===== config.mk =====
export PLATFORM = asap7
export DESIGN_NAME = pipe_hazard_unit_flat
export DESIGN_NICKNAME = d
export VERILOG_FILES = /design/src/rtl/pipe_hazard_unit_if.sv /design/src/rtl/pipe_hazard_unit.sv /design/src/flat_wrapper.sv
export SDC_FILE = /design/constraint.sdc
export NUM_CORES = 1
export LEC_CHECK = 0
export ABC_CLOCK_PERIOD_IN_PS = 515
export CAP_MARGIN = 30
export CORE_MARGIN = 1
export CORE_UTILIZATION = 55
export CORNER = BC
export DETAILED_ROUTE_END_ITERATION = 8
export DONT_BUFFER_PORTS = 1
export PLACE_DENSITY = 0.73
export SLEW_MARGIN = 20
export SYNTH_ARGS = -nofsm -noshare
export SYNTH_HDL_FRONTEND = slang
export SYNTH_SLANG_ARGS = --single-unit

===== constraint.sdc =====
# times in ps, capacitances in fF
create_clock -name clk -period 515 [get_ports clk]
set_clock_uncertainty 20 [all_clocks]
set_input_delay 103 -clock clk [delete_from_list [all_inputs] [get_ports clk]]
set_output_delay 103 -clock clk [all_outputs]
set_load 1 [all_outputs]

===== src/rtl/pipe_hazard_unit_if.sv =====
`default_nettype none
// ============================================================================
// Module      : pipe_hazard_unit_if
// Description : ID-stage hazard/forward control bundle between the pipeline
//               and pipe_hazard_unit.
// Revision    : 1.0 - initial release
// ============================================================================
interface pipe_hazard_unit_if #(
    parameter int RFIDX_WIDTH = 5,
    parameter int FW          = 3
);
    logic                   id_valid;
    logic [RFIDX_WIDTH-1:0] id_rs1;
    logic [RFIDX_WIDTH-1:0] id_rs2;
    logic                   id_use_rs1;
    logic                   id_use_rs2;
    logic                   id_regwrite;
    logic [RFIDX_WIDTH-1:0] id_rd;
    logic [1:0]             id_class;
    logic                   redirect;
    logic                   stall_if_id;
    logic                   bubble_ex;
    logic                   flush_id;
    logic                   mdu_busy;
    logic [FW-1:0]          fwd_a;
    logic [FW-1:0]          fwd_b;

    modport master (
        output id_valid, id_rs1, id_rs2, id_use_rs1, id_use_rs2,
               id_regwrite, id_rd, id_class, redirect,
        input  stall_if_id, bubble_ex, flush_id, mdu_busy, fwd_a, fwd_b
    );

    modport slave (
        input  id_valid, id_rs1, id_rs2, id_use_rs1, id_use_rs2,
               id_regwrite, id_rd, id_class, redirect,
        output stall_if_id, bubble_ex, flush_id, mdu_busy, fwd_a, fwd_b
    );
endinterface
`default_nettype wire


===== src/rtl/pipe_hazard_unit.sv =====
`default_nettype none
// ============================================================================
// Module      : pipe_hazard_unit
// Description : Scoreboard-based interlock and operand-forwarding controller
//               for an in-order pipeline with NSTAGE tracked stages after ID.
// Revision    : 1.0 - initial release
// ============================================================================
module pipe_hazard_unit #(
    parameter int RFIDX_WIDTH = 5,
    parameter int NSTAGE      = 3,
    parameter int LOAD_LAT    = 1,
    parameter int MDU_CYCLES  = 4,
    parameter int FW          = 3
) (
    input  wire logic         clk,
    input  wire logic         reset,
    pipe_hazard_unit_if.slave bus
);
    localparam logic [1:0] c_CLS_ALU  = 2'b00;
    localparam logic [1:0] c_CLS_LOAD = 2'b01;
    localparam logic [1:0] c_CLS_MDU  = 2'b10;
    localparam logic [3:0] c_MDU_LOAD = 4'(MDU_CYCLES - 1);

    typedef struct packed {
        logic                   valid;
        logic                   wr;
        logic [RFIDX_WIDTH-1:0] rd;
        logic [FW-1:0]          rdy;
    } entry_t;

    entry_t        r_sb [1:NSTAGE];
    logic [3:0]    r_mduCnt;
    logic [FW-1:0] r_fwdA;
    logic [FW-1:0] r_fwdB;

    logic          w_mduBusy;
    logic          w_stall;
    logic [FW-1:0] w_hitA;
    logic [FW-1:0] w_hitB;
    logic          w_waitA;
    logic          w_waitB;
    logic [FW-1:0] w_fwdA;
    logic [FW-1:0] w_fwdB;
    entry_t        w_new;

    assign w_mduBusy = (r_mduCnt != 4'd0);

    // Walk oldest to youngest so the youngest matching writer wins.
    always_comb begin
        w_hitA  = '0;
        w_hitB  = '0;
        w_waitA = 1'b0;
        w_waitB = 1'b0;
        for (int k = NSTAGE; k >= 1; k--) begin
            if (r_sb[k].valid && r_sb[k].wr && (r_sb[k].rd == bus.id_rs1)) begin
                w_hitA  = FW'(k);
                w_waitA = (r_sb[k].rdy > FW'(k));
            end
            if (r_sb[k].valid && r_sb[k].wr && (r_sb[k].rd == bus.id_rs2)) begin
                w_hitB  = FW'(k);
                w_waitB = (r_sb[k].rdy > FW'(k));
            end
        end
        if (!(bus.id_valid && bus.id_use_rs1) || (bus.id_rs1 == '0)) begin
            w_hitA  = '0;
            w_waitA = 1'b0;
        end
        if (!(bus.id_valid && bus.id_use_rs2) || (bus.id_rs2 == '0)) begin
            w_hitB  = '0;
            w_waitB = 1'b0;
        end
    end

    // The producer moves one stage along as the consumer enters stage 1;
    // a producer leaving the last stage is covered by register-file write-through.
    assign w_fwdA = ((w_hitA == '0) || (w_hitA == FW'(NSTAGE))) ? '0 : w_hitA + FW'(1);
    assign w_fwdB = ((w_hitB == '0) || (w_hitB == FW'(NSTAGE))) ? '0 : w_hitB + FW'(1);

    assign w_stall = w_waitA || w_waitB || w_mduBusy ||
                     (bus.id_valid && (bus.id_class == c_CLS_MDU) && w_mduBusy);

    always_comb begin
        w_new       = '0;
        w_new.valid = bus.id_valid;
        w_new.wr    = bus.id_regwrite && (bus.id_rd != '0);
        w_new.rd    = bus.id_rd;
        unique case (bus.id_class)
            c_CLS_ALU:  w_new.rdy = FW'(1);
            c_CLS_LOAD: w_new.rdy = FW'(1 + LOAD_LAT);
            c_CLS_MDU:  w_new.rdy = FW'(1);
            default:    w_new.rdy = '0;
        endcase
    end

    always_ff @(posedge clk or negedge reset) begin
        if (!reset) begin
            for (int k = 1; k <= NSTAGE; k++) begin
                r_sb[k] <= '0;
            end
            r_mduCnt <= 4'd0;
            r_fwdA   <= '0;
            r_fwdB   <= '0;
        end else begin
            for (int k = NSTAGE; k >= 3; k--) begin
                r_sb[k] <= r_sb[k-1];
            end
            if (w_mduBusy) begin
                // Stage 1 and the forward selects hold; a hole opens behind it.
                r_sb[2]  <= '0;
                r_mduCnt <= r_mduCnt - 4'd1;
            end else begin
                r_sb[2] <= r_sb[1];
                if (bus.redirect || w_stall) begin
                    r_sb[1] <= '0;
                    r_fwdA  <= '0;
                    r_fwdB  <= '0;
                end else begin
                    r_sb[1] <= w_new;
                    r_fwdA  <= w_fwdA;
                    r_fwdB  <= w_fwdB;
                    if (bus.id_valid && (bus.id_class == c_CLS_MDU) && (MDU_CYCLES > 1)) begin
                        r_mduCnt <= c_MDU_LOAD;
                    end
                end
            end
        end
    end

    assign bus.stall_if_id = w_stall;
    assign bus.bubble_ex   = w_stall;
    assign bus.flush_id    = bus.redirect;
    assign bus.mdu_busy    = w_mduBusy;
    assign bus.fwd_a       = r_fwdA;
    assign bus.fwd_b       = r_fwdB;

endmodule
`default_nettype wire


===== src/flat_wrapper.sv =====
// flat-port wrapper written by rule: the top's interface ports become plain ports
module pipe_hazard_unit_flat 
#(
    parameter int RFIDX_WIDTH = 5,
    parameter int NSTAGE      = 3,
    parameter int LOAD_LAT    = 1,
    parameter int MDU_CYCLES  = 4,
    parameter int FW          = 3
)
  (clk, reset, bus_id_valid, bus_id_rs1, bus_id_rs2, bus_id_use_rs1, bus_id_use_rs2, bus_id_regwrite, bus_id_rd, bus_id_class, bus_redirect, bus_stall_if_id, bus_bubble_ex, bus_flush_id, bus_mdu_busy, bus_fwd_a, bus_fwd_b);
  pipe_hazard_unit_if #(.RFIDX_WIDTH(RFIDX_WIDTH), .FW(FW)) bus_i ();
  input  wire logic clk;
  input  wire logic reset;
  input wire logic [$bits(bus_i.id_valid)-1:0] bus_id_valid;
  input wire logic [$bits(bus_i.id_rs1)-1:0] bus_id_rs1;
  input wire logic [$bits(bus_i.id_rs2)-1:0] bus_id_rs2;
  input wire logic [$bits(bus_i.id_use_rs1)-1:0] bus_id_use_rs1;
  input wire logic [$bits(bus_i.id_use_rs2)-1:0] bus_id_use_rs2;
  input wire logic [$bits(bus_i.id_regwrite)-1:0] bus_id_regwrite;
  input wire logic [$bits(bus_i.id_rd)-1:0] bus_id_rd;
  input wire logic [$bits(bus_i.id_class)-1:0] bus_id_class;
  input wire logic [$bits(bus_i.redirect)-1:0] bus_redirect;
  output wire logic [$bits(bus_i.stall_if_id)-1:0] bus_stall_if_id;
  output wire logic [$bits(bus_i.bubble_ex)-1:0] bus_bubble_ex;
  output wire logic [$bits(bus_i.flush_id)-1:0] bus_flush_id;
  output wire logic [$bits(bus_i.mdu_busy)-1:0] bus_mdu_busy;
  output wire logic [$bits(bus_i.fwd_a)-1:0] bus_fwd_a;
  output wire logic [$bits(bus_i.fwd_b)-1:0] bus_fwd_b;
  assign bus_i.id_valid = bus_id_valid;
  assign bus_i.id_rs1 = bus_id_rs1;
  assign bus_i.id_rs2 = bus_id_rs2;
  assign bus_i.id_use_rs1 = bus_id_use_rs1;
  assign bus_i.id_use_rs2 = bus_id_use_rs2;
  assign bus_i.id_regwrite = bus_id_regwrite;
  assign bus_i.id_rd = bus_id_rd;
  assign bus_i.id_class = bus_id_class;
  assign bus_i.redirect = bus_redirect;
  assign bus_stall_if_id = bus_i.stall_if_id;
  assign bus_bubble_ex = bus_i.bubble_ex;
  assign bus_flush_id = bus_i.flush_id;
  assign bus_mdu_busy = bus_i.mdu_busy;
  assign bus_fwd_a = bus_i.fwd_a;
  assign bus_fwd_b = bus_i.fwd_b;
  pipe_hazard_unit #(.RFIDX_WIDTH(RFIDX_WIDTH), .NSTAGE(NSTAGE), .LOAD_LAT(LOAD_LAT), .MDU_CYCLES(MDU_CYCLES), .FW(FW)) u_core (.clk(clk), .reset(reset), .bus(bus_i));
endmodule

==> results of run 1 <==
[final timing paths]
path                               startpoint                   to  slack, ps
min in group clk              u_core.r_sb[20]      u_core.r_sb[10]         25
hold reg to reg               u_core.r_sb[20]      u_core.r_sb[10]         25
setup / recovery           u_core.r_mduCnt[0]      bus_stall_if_id        111
max in group asynchronous               reset      u_core.r_sb[23]        435
hold / removal                          reset  u_core.bus.fwd_b[1]         24
setup reg to reg           u_core.r_mduCnt[0]      u_core.r_sb[25]        235
[cell usage in the layout (no fill, tap or decap), types with 3 or more instances in the layout]
master,netlist,layout
BUFx2,8,3
AO21x1,4,4
NOR2x1,7,7
XNOR2x2,3,3
AND4x1,8,8
AND3x1,13,13
XOR2x2,12,12
AND2x2,4,4
DFFASRHQNx1,26,26
AO32x1,11,11
NAND2x1,4,4
TIEHIx1,1,26
INVx1,23,23
OR5x1,4,4
[cells by family (layout without fill, tap and decap cells)]
| kind of cell | after synthesis | after routing |
|---|---|---|
| AOI/OAI and AO/OA | 24 | 24 |
| other | 2 | 28 |
| and+or+nand+nor | 46 | 46 |
| xor gates and xnor gates | 15 | 15 |
| DFF | 26 | 26 |
| buffers and inverters | 32 | 26 |
[sequential cells by signal, indices dropped and copies added (netlist names)]
register	count
u_core.bus.fwd_a	2
u_core.bus.fwd_b	2
u_core.r_mduCnt	4
u_core.r_sb	18
[Yosys cell counts (2+ instances only)]
| master | number | area [sq um] |
|---|---|---|
| AND2x2 | 4 | 0.3499 |
| AND3x1 | 13 | 1.137 |
| AND4x1 | 8 | 0.8165 |
| AND5x1 | 2 | 0.2333 |
| AO21x1 | 4 | 0.3499 |
| AO32x1 | 11 | 1.283 |
| BUFx2 | 8 | 0.5832 |
| DFFASRHQNx1 | 26 | 9.856 |
| INVx1 | 23 | 1.006 |
| NAND2x1 | 4 | 0.3499 |
| NOR2x1 | 7 | 0.6124 |
| OA21x2 | 2 | 0.2041 |
| OR4x1 | 2 | 0.2041 |
| OR5x1 | 4 | 0.4666 |
| XNOR2x2 | 3 | 0.4811 |
| XOR2x2 | 12 | 1.925 |
[worst max-delay path, stage by stage, from the launching register on]
cell and delay (ps):
DFFASRHQNx1 58, AND3x1 41, NAND2x1 53, AO31x2 34, AOI211x1 14, AND2x4 27, INVx1 12
[layout make-up]
class | instances | area share [%]
inverter | 23 | 4.288
tie | 28 | 5.221
sequential | 26 | 42.01
clock buffer | 3 | 0.9323
tap | 44 | 5.469
multi-input combinational | 85 | 42.08
[power breakdown]
group          total (mW)  internal (mW)  switching (mW)
Clock              0.0295        0.00803          0.0215
Combinational       0.115         0.0612          0.0543
Sequential          0.115         0.0910          0.0241
[metal layers]
metal	vias up	global-route usage, %	wire, um
M1	521	-	-
M2	747	14.90	121
M3	123	15.87	198
M4	25	3.010	56
M5	0	3.157	22
M6	0	0	0
M7	-	0	0
==> impl_metrics.env, run 1 <==
export IMPL_worstPathArrival_ps=281
export IMPL_r2r_worst_path_cells=6
export IMPL_clock_tree_from_tritoncts="done"
export IMPL_detail_route_vias_per_cell=6.775
export IMPL_gr_total_overflow=0
export IMPL_final_hold_worst_slack_ps=24.01
export IMPL_total_leakage_power_nw=10.00
export IMPL_antenna_nets_post_route=0
export IMPL_clk_insertion_delay_late_ps=37
export IMPL_clockRootBuffer="BUFx2"
export IMPL_die_w_um=8.259
export IMPL_io_pins=34
export IMPL_standard_cell_core_area_sq_um=36.89
export IMPL_peakVddDrop_v=0.003284
export IMPL_p_total_mw=0.2600
export IMPL_layout_cell_share_with_drive_strength_beyond_1_pct=16.97
export IMPL_synth_seq_cells=26
export IMPL_critPathRequiredTime_ps=392
export IMPL_synth_compound_area_share_pct=13.87
export IMPL_slew_hr_pct=73.41
export IMPL_die_h_um=8.259
export IMPL_final_fill_count=207
export IMPL_holdCritPathClass="primary input to async pin"
export IMPL_setup_slack_ps=110.9
export IMPL_avgRoutedWirePerCell_um=1.909
export IMPL_finalWeightedCongestion=0.5663
export IMPL_synth_xor_xnor_area_share_pct=11.16
export IMPL_dp_hpwl_um=325.4
export IMPL_area_growth_syn_to_layout_pct=8.864
export IMPL_netlist_area_sq_um=21.55
export IMPL_synthFlopType="DFFASRHQNx1"
export IMPL_post_route_period_util_pct=78.47
export IMPL_synth_async_sr_flop_share_pct=100.0
export IMPL_effective_utilization_at_floorplan_pct=58.42
export IMPL_final_max_slew_viol_count=0
export IMPL_detail_route_drc_violations=0
export IMPL_number_of_violations_reported_at_the_end_of_detailed_routing_iteration_0=12
export IMPL_sequential_cell_area_sq_um=9.856
export IMPL_place_port_buffers=0
export IMPL_rows=22
export IMPL_h_tree_depth=1
export IMPL_outcome="finished, final reports clean"
export IMPL_max_clock_path_buffers=2
export IMPL_synth_cells=145
export IMPL_worst_slew_pin_slew_ps=85.10
export IMPL_maximum_number_of_pins_on_one_net_before_global_route_repair=27
export IMPL_setup_violations=0
export IMPL_overall_fraction_of_global_route_tracks_in_use_pct=7.552
export IMPL_worstSetupStartpointType="flip-flop"
export IMPL_cp_max_fo=17
export IMPL_power_per_unit_of_standard_cell_area_nw_per_um2=11080
export IMPL_first_global_vias=1370
export IMPL_critical_path_class="flip-flop to output port"
export IMPL_post_cts_resize_count=0
export IMPL_final_instance_count_excl_fill=209
export IMPL_drt_pre_antenna_iters=2
export IMPL_dp_slack_ps=131.1
export IMPL_finish_utilization_pct=63.60
export IMPL_cts_hold_fix_buffers=0
export IMPL_insertedDiodeCount=0
export IMPL_global_route_wire_length_before_repair_um=637
export IMPL_routed_via_count=1416
export IMPL_numCtsBuffers=3
export IMPL_grt_setup_unrepaired="false"
export IMPL_synthSimpleGateAreaFrac_pct=20.77
export IMPL_yosysSeqAreaShare_pct=45.74
export IMPL_syn_area_per_cell_sq_um=0.1486
export IMPL_synth_lib_cells_used_distinct=28
export IMPL_period_minus_slack_ps=404.1
export IMPL_achievable_frequency_mhz=2475
export IMPL_post_cts_setup_buffer_count=0
export IMPL_placed_cell_area_sq_um=23.24
export IMPL_combined_area_of_the_multi_input_logic_cells_sq_um=9.871
export IMPL_routed_wirelength_um=399
export IMPL_design_area_sq_um=23.46
export IMPL_maxCapViolations=0
export IMPL_yosys_area_share_adder_pct=0
export IMPL_nNetsFinal=191
export IMPL_die_area_sq_um=68.21
export IMPL_setup_tns_final_ps=0
export IMPL_clock_sinks=26
export IMPL_dominant_combinational_cell_family_by_area_after_synthesis="simple AND/OR/NAND/NOR gates"
export IMPL_worst_setup_path_end_kind="output port"
export IMPL_clkSlewWorstSetupHoldPaths_ps=30
export IMPL_timing_final_hold_violations=0
export IMPL_total_number_of_yosys_warnings=1
export IMPL_dp_cells=206
(Power assumes the default switching activity.)
==> run 2: changes to the inputs <==
--- a/config.mk
+++ b/config.mk
@@ -5,14 +5,14 @@
 export SDC_FILE = /design/constraint.sdc
 export NUM_CORES = 1
 export LEC_CHECK = 0
-export ABC_CLOCK_PERIOD_IN_PS = 515
+export ABC_CLOCK_PERIOD_IN_PS = 330
 export CAP_MARGIN = 30
 export CORE_MARGIN = 1
 export CORE_UTILIZATION = 55
 export CORNER = BC
 export DETAILED_ROUTE_END_ITERATION = 8
 export DONT_BUFFER_PORTS = 1
-export PLACE_DENSITY = 0.73
+export PLACE_DENSITY = 0.76
 export SLEW_MARGIN = 20
 export SYNTH_ARGS = -nofsm -noshare
 export SYNTH_HDL_FRONTEND = slang
==> constraint.sdc (replaced) <==
# times in ps, capacitances in fF
create_clock -name clk -period 330 [get_ports clk]
set_clock_uncertainty 20 [all_clocks]
set_input_delay 66 -clock clk [delete_from_list [all_inputs] [get_ports clk]]
set_output_delay 66 -clock clk [all_outputs]
set_load 1 [all_outputs]
==> run 2 against run 1 <==
  * Via count grew 8.3%
  * Core utilization rose by 3.3 points
  * Hold slack lost 16 ps
  * First-iteration DRC count up 50%
  * Setup slack lost 100 ps
  * Clock power rose by 110%
  * Combinational power rose by 86%
  * Final cell count increased by 6.2%
==> impl_metrics.env, run 2 (same netlist as run 1, synthesis figures left out) <==
export IMPL_drt_pre_antenna_iters=2
export IMPL_gr_total_overflow=0
export IMPL_number_of_violations_reported_at_the_end_of_detailed_routing_iteration_0=18
export IMPL_clock_tree_from_tritoncts="done"
export IMPL_register_to_register_setup_slack_ps=80
export IMPL_m4WireLength_um=63
export IMPL_maximum_number_of_pins_on_one_net_before_global_route_repair=27
export IMPL_leading_cell_types_in_the_layout_fill_and_taps_excluded="DFFASRHQNx1, TIEHIx1, INVx1"
export IMPL_finalWeightedCongestion=0.5520
export IMPL_outcome="finished, final reports clean"
export IMPL_wl_m3_um=212
export IMPL_rr_endpoint="u_core.bus.fwd_b[1]"
export IMPL_detail_route_drc_violations=0
export IMPL_worst_setup_path_end_kind="output port"
export IMPL_post_route_period_util_pct=97.59
export IMPL_final_hold_worst_slack_ps=8.295
export IMPL_effective_utilization_at_floorplan_pct=58.42
export IMPL_period_minus_slack_ps=322.1
export IMPL_layout_cell_share_with_drive_strength_beyond_1_pct=23.03
export IMPL_clock_sinks=26
export IMPL_detail_route_vias_per_cell=6.910
export IMPL_hold_start="bus_id_valid"
export IMPL_worstSetupStartpointType="flip-flop"
export IMPL_max_clock_path_buffers=2
export IMPL_clockRootBuffer="BUFx2"
export IMPL_insertedDiodeCount=0
export IMPL_area_growth_syn_to_layout_pct=14.48
export IMPL_design_area_sq_um=24.67
export IMPL_critPathMostFrequentCell="INVx1"
export IMPL_reg_top3="u_core.r_sb (18), u_core.r_mduCnt (4)"
export IMPL_achievable_frequency_mhz=3105
export IMPL_timing_critical_path_slowest_stage_cell="DFFASRHQNx1"
export IMPL_h_tree_depth=1
export IMPL_wirelength_m2_um=119
export IMPL_peakVddDrop_v=0.005004
export IMPL_r2r_worst_path_cells=7
export IMPL_die_w_um=8.259
export IMPL_largest_register="u_core.r_sb"
export IMPL_slew_hr_pct=72.87
export IMPL_antenna_nets_post_route=0
export IMPL_global_route_wire_length_before_repair_um=636
export IMPL_cp_max_fo=9
export IMPL_largest_reg_flops=18
export IMPL_placed_cell_area_sq_um=23.42
export IMPL_avgRoutedWirePerCell_um=1.878
export IMPL_critical_path_class="flip-flop to output port"
export IMPL_clkSlewWorstSetupHoldPaths_ps=31
export IMPL_routed_via_count=1534
export IMPL_r2r_start="u_core.r_sb[27]"
export IMPL_worst_slew_pin_slew_ps=86.83
export IMPL_worst_path_dominant_cell_family="simple AND/OR/NAND/NOR gates"
export IMPL_final_fill_count=193
export IMPL_standard_cell_core_area_sq_um=36.89
export IMPL_io_pins=34
export IMPL_setup_tns_final_ps=0
export IMPL_die_h_um=8.259
export IMPL_worst_path_stages=7
export IMPL_total_leakage_power_nw=11.32
export IMPL_rows=22
export IMPL_critPathRequiredTime_ps=244
export IMPL_dp_hpwl_um=327.7
export IMPL_power_per_unit_of_standard_cell_area_nw_per_um2=18370
export IMPL_setup_violations=0
export IMPL_timing_final_hold_violations=0
export IMPL_clk_insertion_delay_late_ps=37
export IMPL_holdCritPathClass="primary input to flip-flop"
export IMPL_overall_fraction_of_global_route_tracks_in_use_pct=7.554
export IMPL_nNetsFinal=203
export IMPL_max_stage_delay_ps=48
export IMPL_whs_endpoint="u_core.r_sb[29]"
export IMPL_first_global_vias=1407
export IMPL_die_area_sq_um=68.21
export IMPL_place_port_buffers=0
export IMPL_maxCapViolations=0
export IMPL_numCtsBuffers=3
export IMPL_final_max_slew_viol_count=0
export IMPL_routed_wirelength_um=417
export IMPL_grt_setup_unrepaired="false"
export IMPL_path_cells="BUFx3, INVx1, AO222x2, OR4x1, OR5x1, AND2x4, INVx1"
export IMPL_worstPathArrival_ps=236
export IMPL_min_delay_path_depth=1
export IMPL_critPathBufInv=3
## run 2: cell types whose count changed in the layout (fill, tap and decap cells not counted), sizes merged
| cell | delta |
|---|---|
| BUF | +13 |
## run 2: how the worst max path moves through the flow
stage                         start         endpoint  slack [ps]
floorplan             bus_id_rs1[2]  bus_stall_if_id           6
global placement      bus_id_rs1[2]  bus_stall_if_id          22
detailed placement    bus_id_rs1[2]    bus_bubble_ex          20
CTS                 u_core.r_sb[17]    bus_bubble_ex           2
global route        u_core.r_sb[15]    bus_bubble_ex           2
finish              u_core.r_sb[15]    bus_bubble_ex           8
## run 2: final cells by class
| type | count | area (sq um) | area share [%] |
|---|---|---|---|
| flip-flops and latches | 26 | 9.856 | 39.95 |
| multi-input cells | 85 | 9.871 | 40.01 |
| clock buffers | 4 | 0.3937 | 1.596 |
| tie cells | 28 | 1.225 | 4.965 |
| well taps | 44 | 1.283 | 5.201 |
| inverters | 23 | 1.006 | 4.078 |
| repair buffers | 12 | 1.035 | 4.196 |
## run 2: where the power goes
| part | internal [mW] | switching [mW] |
|---|---|---|
| Combinational | 0.118 | 0.0952 |
| Clock | 0.0261 | 0.0345 |
| Sequential | 0.142 | 0.0369 |
## run 2: what timing repair did
action / 4_1_cts / 5_1_grt
hold endpoints to repair: 26 / 0
gates resized for setup: 0 / 0
hold buffers: 1 / 0
setup buffers: 3 / 6
setup endpoints to repair: 2 / 2
pin swaps: 1 / 4
## run 2: metal layers
metal,up-vias,track usage (%),part of all wire [%]
M1,546,-,-
M2,836,14.58,29
M3,131,16.25,51
M4,21,2.887,15
M5,0,3.157,5.0
M6,0,0,0
M7,-,0,0
## run 2: stage by stage
step           total power [mW]  util [%]  setup WS [ps]  std cells
3_5_place_dp             0.3707     63.48          19.76        208
3_3_place_gp             0.3663     63.48          22.08        208
6_report                 0.4533     66.88          7.941        222
5_1_grt                  0.4665     66.88          1.643        222
2_1_floorplan            0.3574         -          6.343        171
4_1_cts                  0.4358     65.45          2.441        216
==> run 3: changes to the inputs <==
--- a/config.mk
+++ b/config.mk
@@ -5,14 +5,14 @@
 export SDC_FILE = /design/constraint.sdc
 export NUM_CORES = 1
 export LEC_CHECK = 0
-export ABC_CLOCK_PERIOD_IN_PS = 330
+export ABC_CLOCK_PERIOD_IN_PS = 360
 export CAP_MARGIN = 30
 export CORE_MARGIN = 1
 export CORE_UTILIZATION = 55
 export CORNER = BC
 export DETAILED_ROUTE_END_ITERATION = 8
 export DONT_BUFFER_PORTS = 1
-export PLACE_DENSITY = 0.76
+export PLACE_DENSITY = 0.73
 export SLEW_MARGIN = 20
 export SYNTH_ARGS = -nofsm -noshare
 export SYNTH_HDL_FRONTEND = slang
==> constraint.sdc (replaced) <==
# times in ps, capacitances in fF
create_clock -name clk -period 360 [get_ports clk]
set_clock_uncertainty 20 [all_clocks]
set_input_delay 72 -clock clk [delete_from_list [all_inputs] [get_ports clk]]
set_output_delay 72 -clock clk [all_outputs]
set_load 1 [all_outputs]
==> run 3 against run 2 <==
  * Hold slack better by 5.3 ps
  * Design area fell by 3.5%
  * Setup slack improved by 5.7 ps
  * Flip-flop and latch count stayed put
  * Largest cell class unchanged
==> impl_metrics.env, run 3 (same netlist as run 1, synthesis figures left out) <==
export IMPL_outcome="finished, final reports clean"
export IMPL_r2r_worst_path_cells=6
export IMPL_achievable_frequency_mhz=2888
export IMPL_post_cts_resize_count=0
export IMPL_layout_cell_share_with_drive_strength_beyond_1_pct=18.45
export IMPL_nNetsFinal=193
export IMPL_path_cells="AND2x2, OR5x1, OR4x1, OR5x1, AND2x4, INVx1"
export IMPL_setup_tns_final_ps=0
export IMPL_clkSlewWorstSetupHoldPaths_ps=31
export IMPL_finish_utilization_pct=64.51
export IMPL_h_tree_depth=1
export IMPL_worstPathArrival_ps=254
export IMPL_holdCritPathClass="primary input to flip-flop"
export IMPL_drt_pre_antenna_iters=4
export IMPL_post_route_period_util_pct=96.20
export IMPL_timing_final_hold_violations=0
export IMPL_place_port_buffers=0
export IMPL_dp_hpwl_um=310.5
export IMPL_critPathBufInv=1
export IMPL_worst_slew_pin_slew_ps=85.65
export IMPL_internal_power_mw=0.2446
export IMPL_share_clk_of_total_power_pct=14.2
export IMPL_largest_register="u_core.r_sb"
export IMPL_critical_path_endpoint="bus_stall_if_id"
export IMPL_clock_tree_from_tritoncts="done"
export IMPL_clk_insertion_delay_late_ps=37
export IMPL_routed_wirelength_um=387
export IMPL_max_stage_delay_ps=53
export IMPL_post_cts_setup_buffer_count=0
export IMPL_number_of_violations_reported_at_the_end_of_detailed_routing_iteration_0=55
export IMPL_numCtsBuffers=3
export IMPL_setup_slack_ps=13.69
export IMPL_largest_reg_flops=18
export IMPL_reg_top3="u_core.r_sb (18), u_core.r_mduCnt (4)"
export IMPL_register_to_register_setup_slack_ps=109
export IMPL_avgRoutedWirePerCell_um=1.825
export IMPL_standard_cell_core_area_sq_um=36.89
export IMPL_r2r_start="u_core.r_sb[15]"
export IMPL_leading_cell_types_in_the_layout_fill_and_taps_excluded="DFFASRHQNx1, TIEHIx1, INVx1"
export IMPL_clockRootBuffer="BUFx2"
export IMPL_power_net_switching_mw=0.1459
export IMPL_critPathMostFrequentCell="OR5x1"
export IMPL_rows=22
export IMPL_detail_route_vias_per_cell=6.693
export IMPL_power_sequential_fraction_pct=42.0
export IMPL_clock_sinks=26
export IMPL_overall_fraction_of_global_route_tracks_in_use_pct=7.283
export IMPL_dp_cells=207
export IMPL_worst_setup_path_end_kind="output port"
export IMPL_routed_via_count=1419
export IMPL_setup_violations=0
export IMPL_critPathRequiredTime_ps=268
export IMPL_die_h_um=8.259
export IMPL_final_max_slew_viol_count=0
export IMPL_period_minus_slack_ps=346.3
export IMPL_slew_hr_pct=73.24
export IMPL_cp_max_fo=12
export IMPL_final_instance_count_excl_fill=212
export IMPL_power_switching_share_pct=37.35
export IMPL_detail_route_drc_violations=0
export IMPL_first_global_vias=1325
export IMPL_rr_endpoint="u_core.r_sb[25]"
export IMPL_die_w_um=8.259
export IMPL_area_growth_syn_to_layout_pct=10.42
export IMPL_worst_path_stages=6
export IMPL_max_clock_path_buffers=2
export IMPL_finalWeightedCongestion=0.5567
export IMPL_power_per_unit_of_standard_cell_area_nw_per_um2=16410
export IMPL_dp_slack_ps=38.14
export IMPL_power_combinational_fraction_pct=43.8
export IMPL_antenna_nets_post_route=0
export IMPL_grt_setup_unrepaired="false"
export IMPL_cts_hold_fix_buffers=1
export IMPL_worstSetupStartpointType="flip-flop"
export IMPL_maximum_number_of_pins_on_one_net_before_global_route_repair=27
export IMPL_timing_critical_path_from="u_core.r_sb[15]"
export IMPL_maxCapViolations=0
export IMPL_insertedDiodeCount=0
export IMPL_timing_critical_path_slowest_stage_cell="DFFASRHQNx1"
export IMPL_global_route_wire_length_before_repair_um=617
export IMPL_io_pins=34
export IMPL_effective_utilization_at_floorplan_pct=58.42
export IMPL_peakVddDrop_v=0.004554
export IMPL_gr_total_overflow=0
export IMPL_worst_path_dominant_cell_family="simple AND/OR/NAND/NOR gates"
export IMPL_critical_path_class="flip-flop to output port"
export IMPL_total_leakage_power_nw=10.27
export IMPL_die_area_sq_um=68.21
## run 3: cell types whose count changed in the layout (fill, tap and decap cells not counted), sizes merged
cell	change
BUF	-10
## run 3: worst min-delay path by stage
| stage | slack [ps] | depth (start not counted) | start | end |
|---|---|---|---|---|
| floorplan | 23 | 2 | u_core.r_sb[20] | u_core.r_sb[10] |
| global placement | 23 | 2 | u_core.r_sb[20] | u_core.r_sb[10] |
| detailed placement | 24 | 2 | u_core.r_sb[20] | u_core.r_sb[10] |
| CTS | 14 | 1 | bus_id_valid | u_core.r_sb[29] |
| global route | 12 | 1 | bus_id_valid | u_core.r_sb[29] |
| finish | 14 | 1 | bus_id_valid | u_core.r_sb[29] |
## run 3: worst register-to-register path: cells and delay by family (launching register included)
kind | cells | stage delay (ps)
DFF | 1 | 53
AOI/OAI and AO/OA | 1 | 27
and+or+nand+nor | 5 | 151
## run 3: power by group through the flow
stage | clock, mW | combinational [mW] | sequential (mW)
6_report | 0.0555 | 0.171 | 0.164
5_1_grt | 0.0590 | 0.178 | 0.166
4_1_cts | 0.0564 | 0.171 | 0.164
3_5_place_dp | 0 | 0.168 | 0.167
3_3_place_gp | 0 | 0.166 | 0.167
2_1_floorplan | 0 | 0.166 | 0.161
## run 3: area by class of cell
type	count	area [sq um]
multi-input cells	85	9.871
clock buffers	4	0.3937
inverters	23	1.006
repair buffers	2	0.1604
well taps	44	1.283
tie cells	28	1.225
flip-flops and latches	26	9.856
fillers	185	13.09
## run 3: through the flow
step | power, mW | instance area, sq um | hold slack (ps)
final | 0.3905 | 23.79 | 13.56
after global placement | 0.3325 | 23.33 | 23.31
after floorplan | 0.3276 | 22.69 | 22.60
after CTS | 0.3911 | 23.79 | 13.69
after global routing | 0.4034 | 23.79 | 11.99
after detailed placement | 0.3353 | 23.33 | 23.66
## run 3: layer usage
metal	global-route usage, %	vias up	wire [um]
M7	0	-	0
M1	-	526	-
M6	0	0	0
M2	15.66	759	136
M4	3.133	28	50
M5	3.608	0	26
M3	13.64	106	174
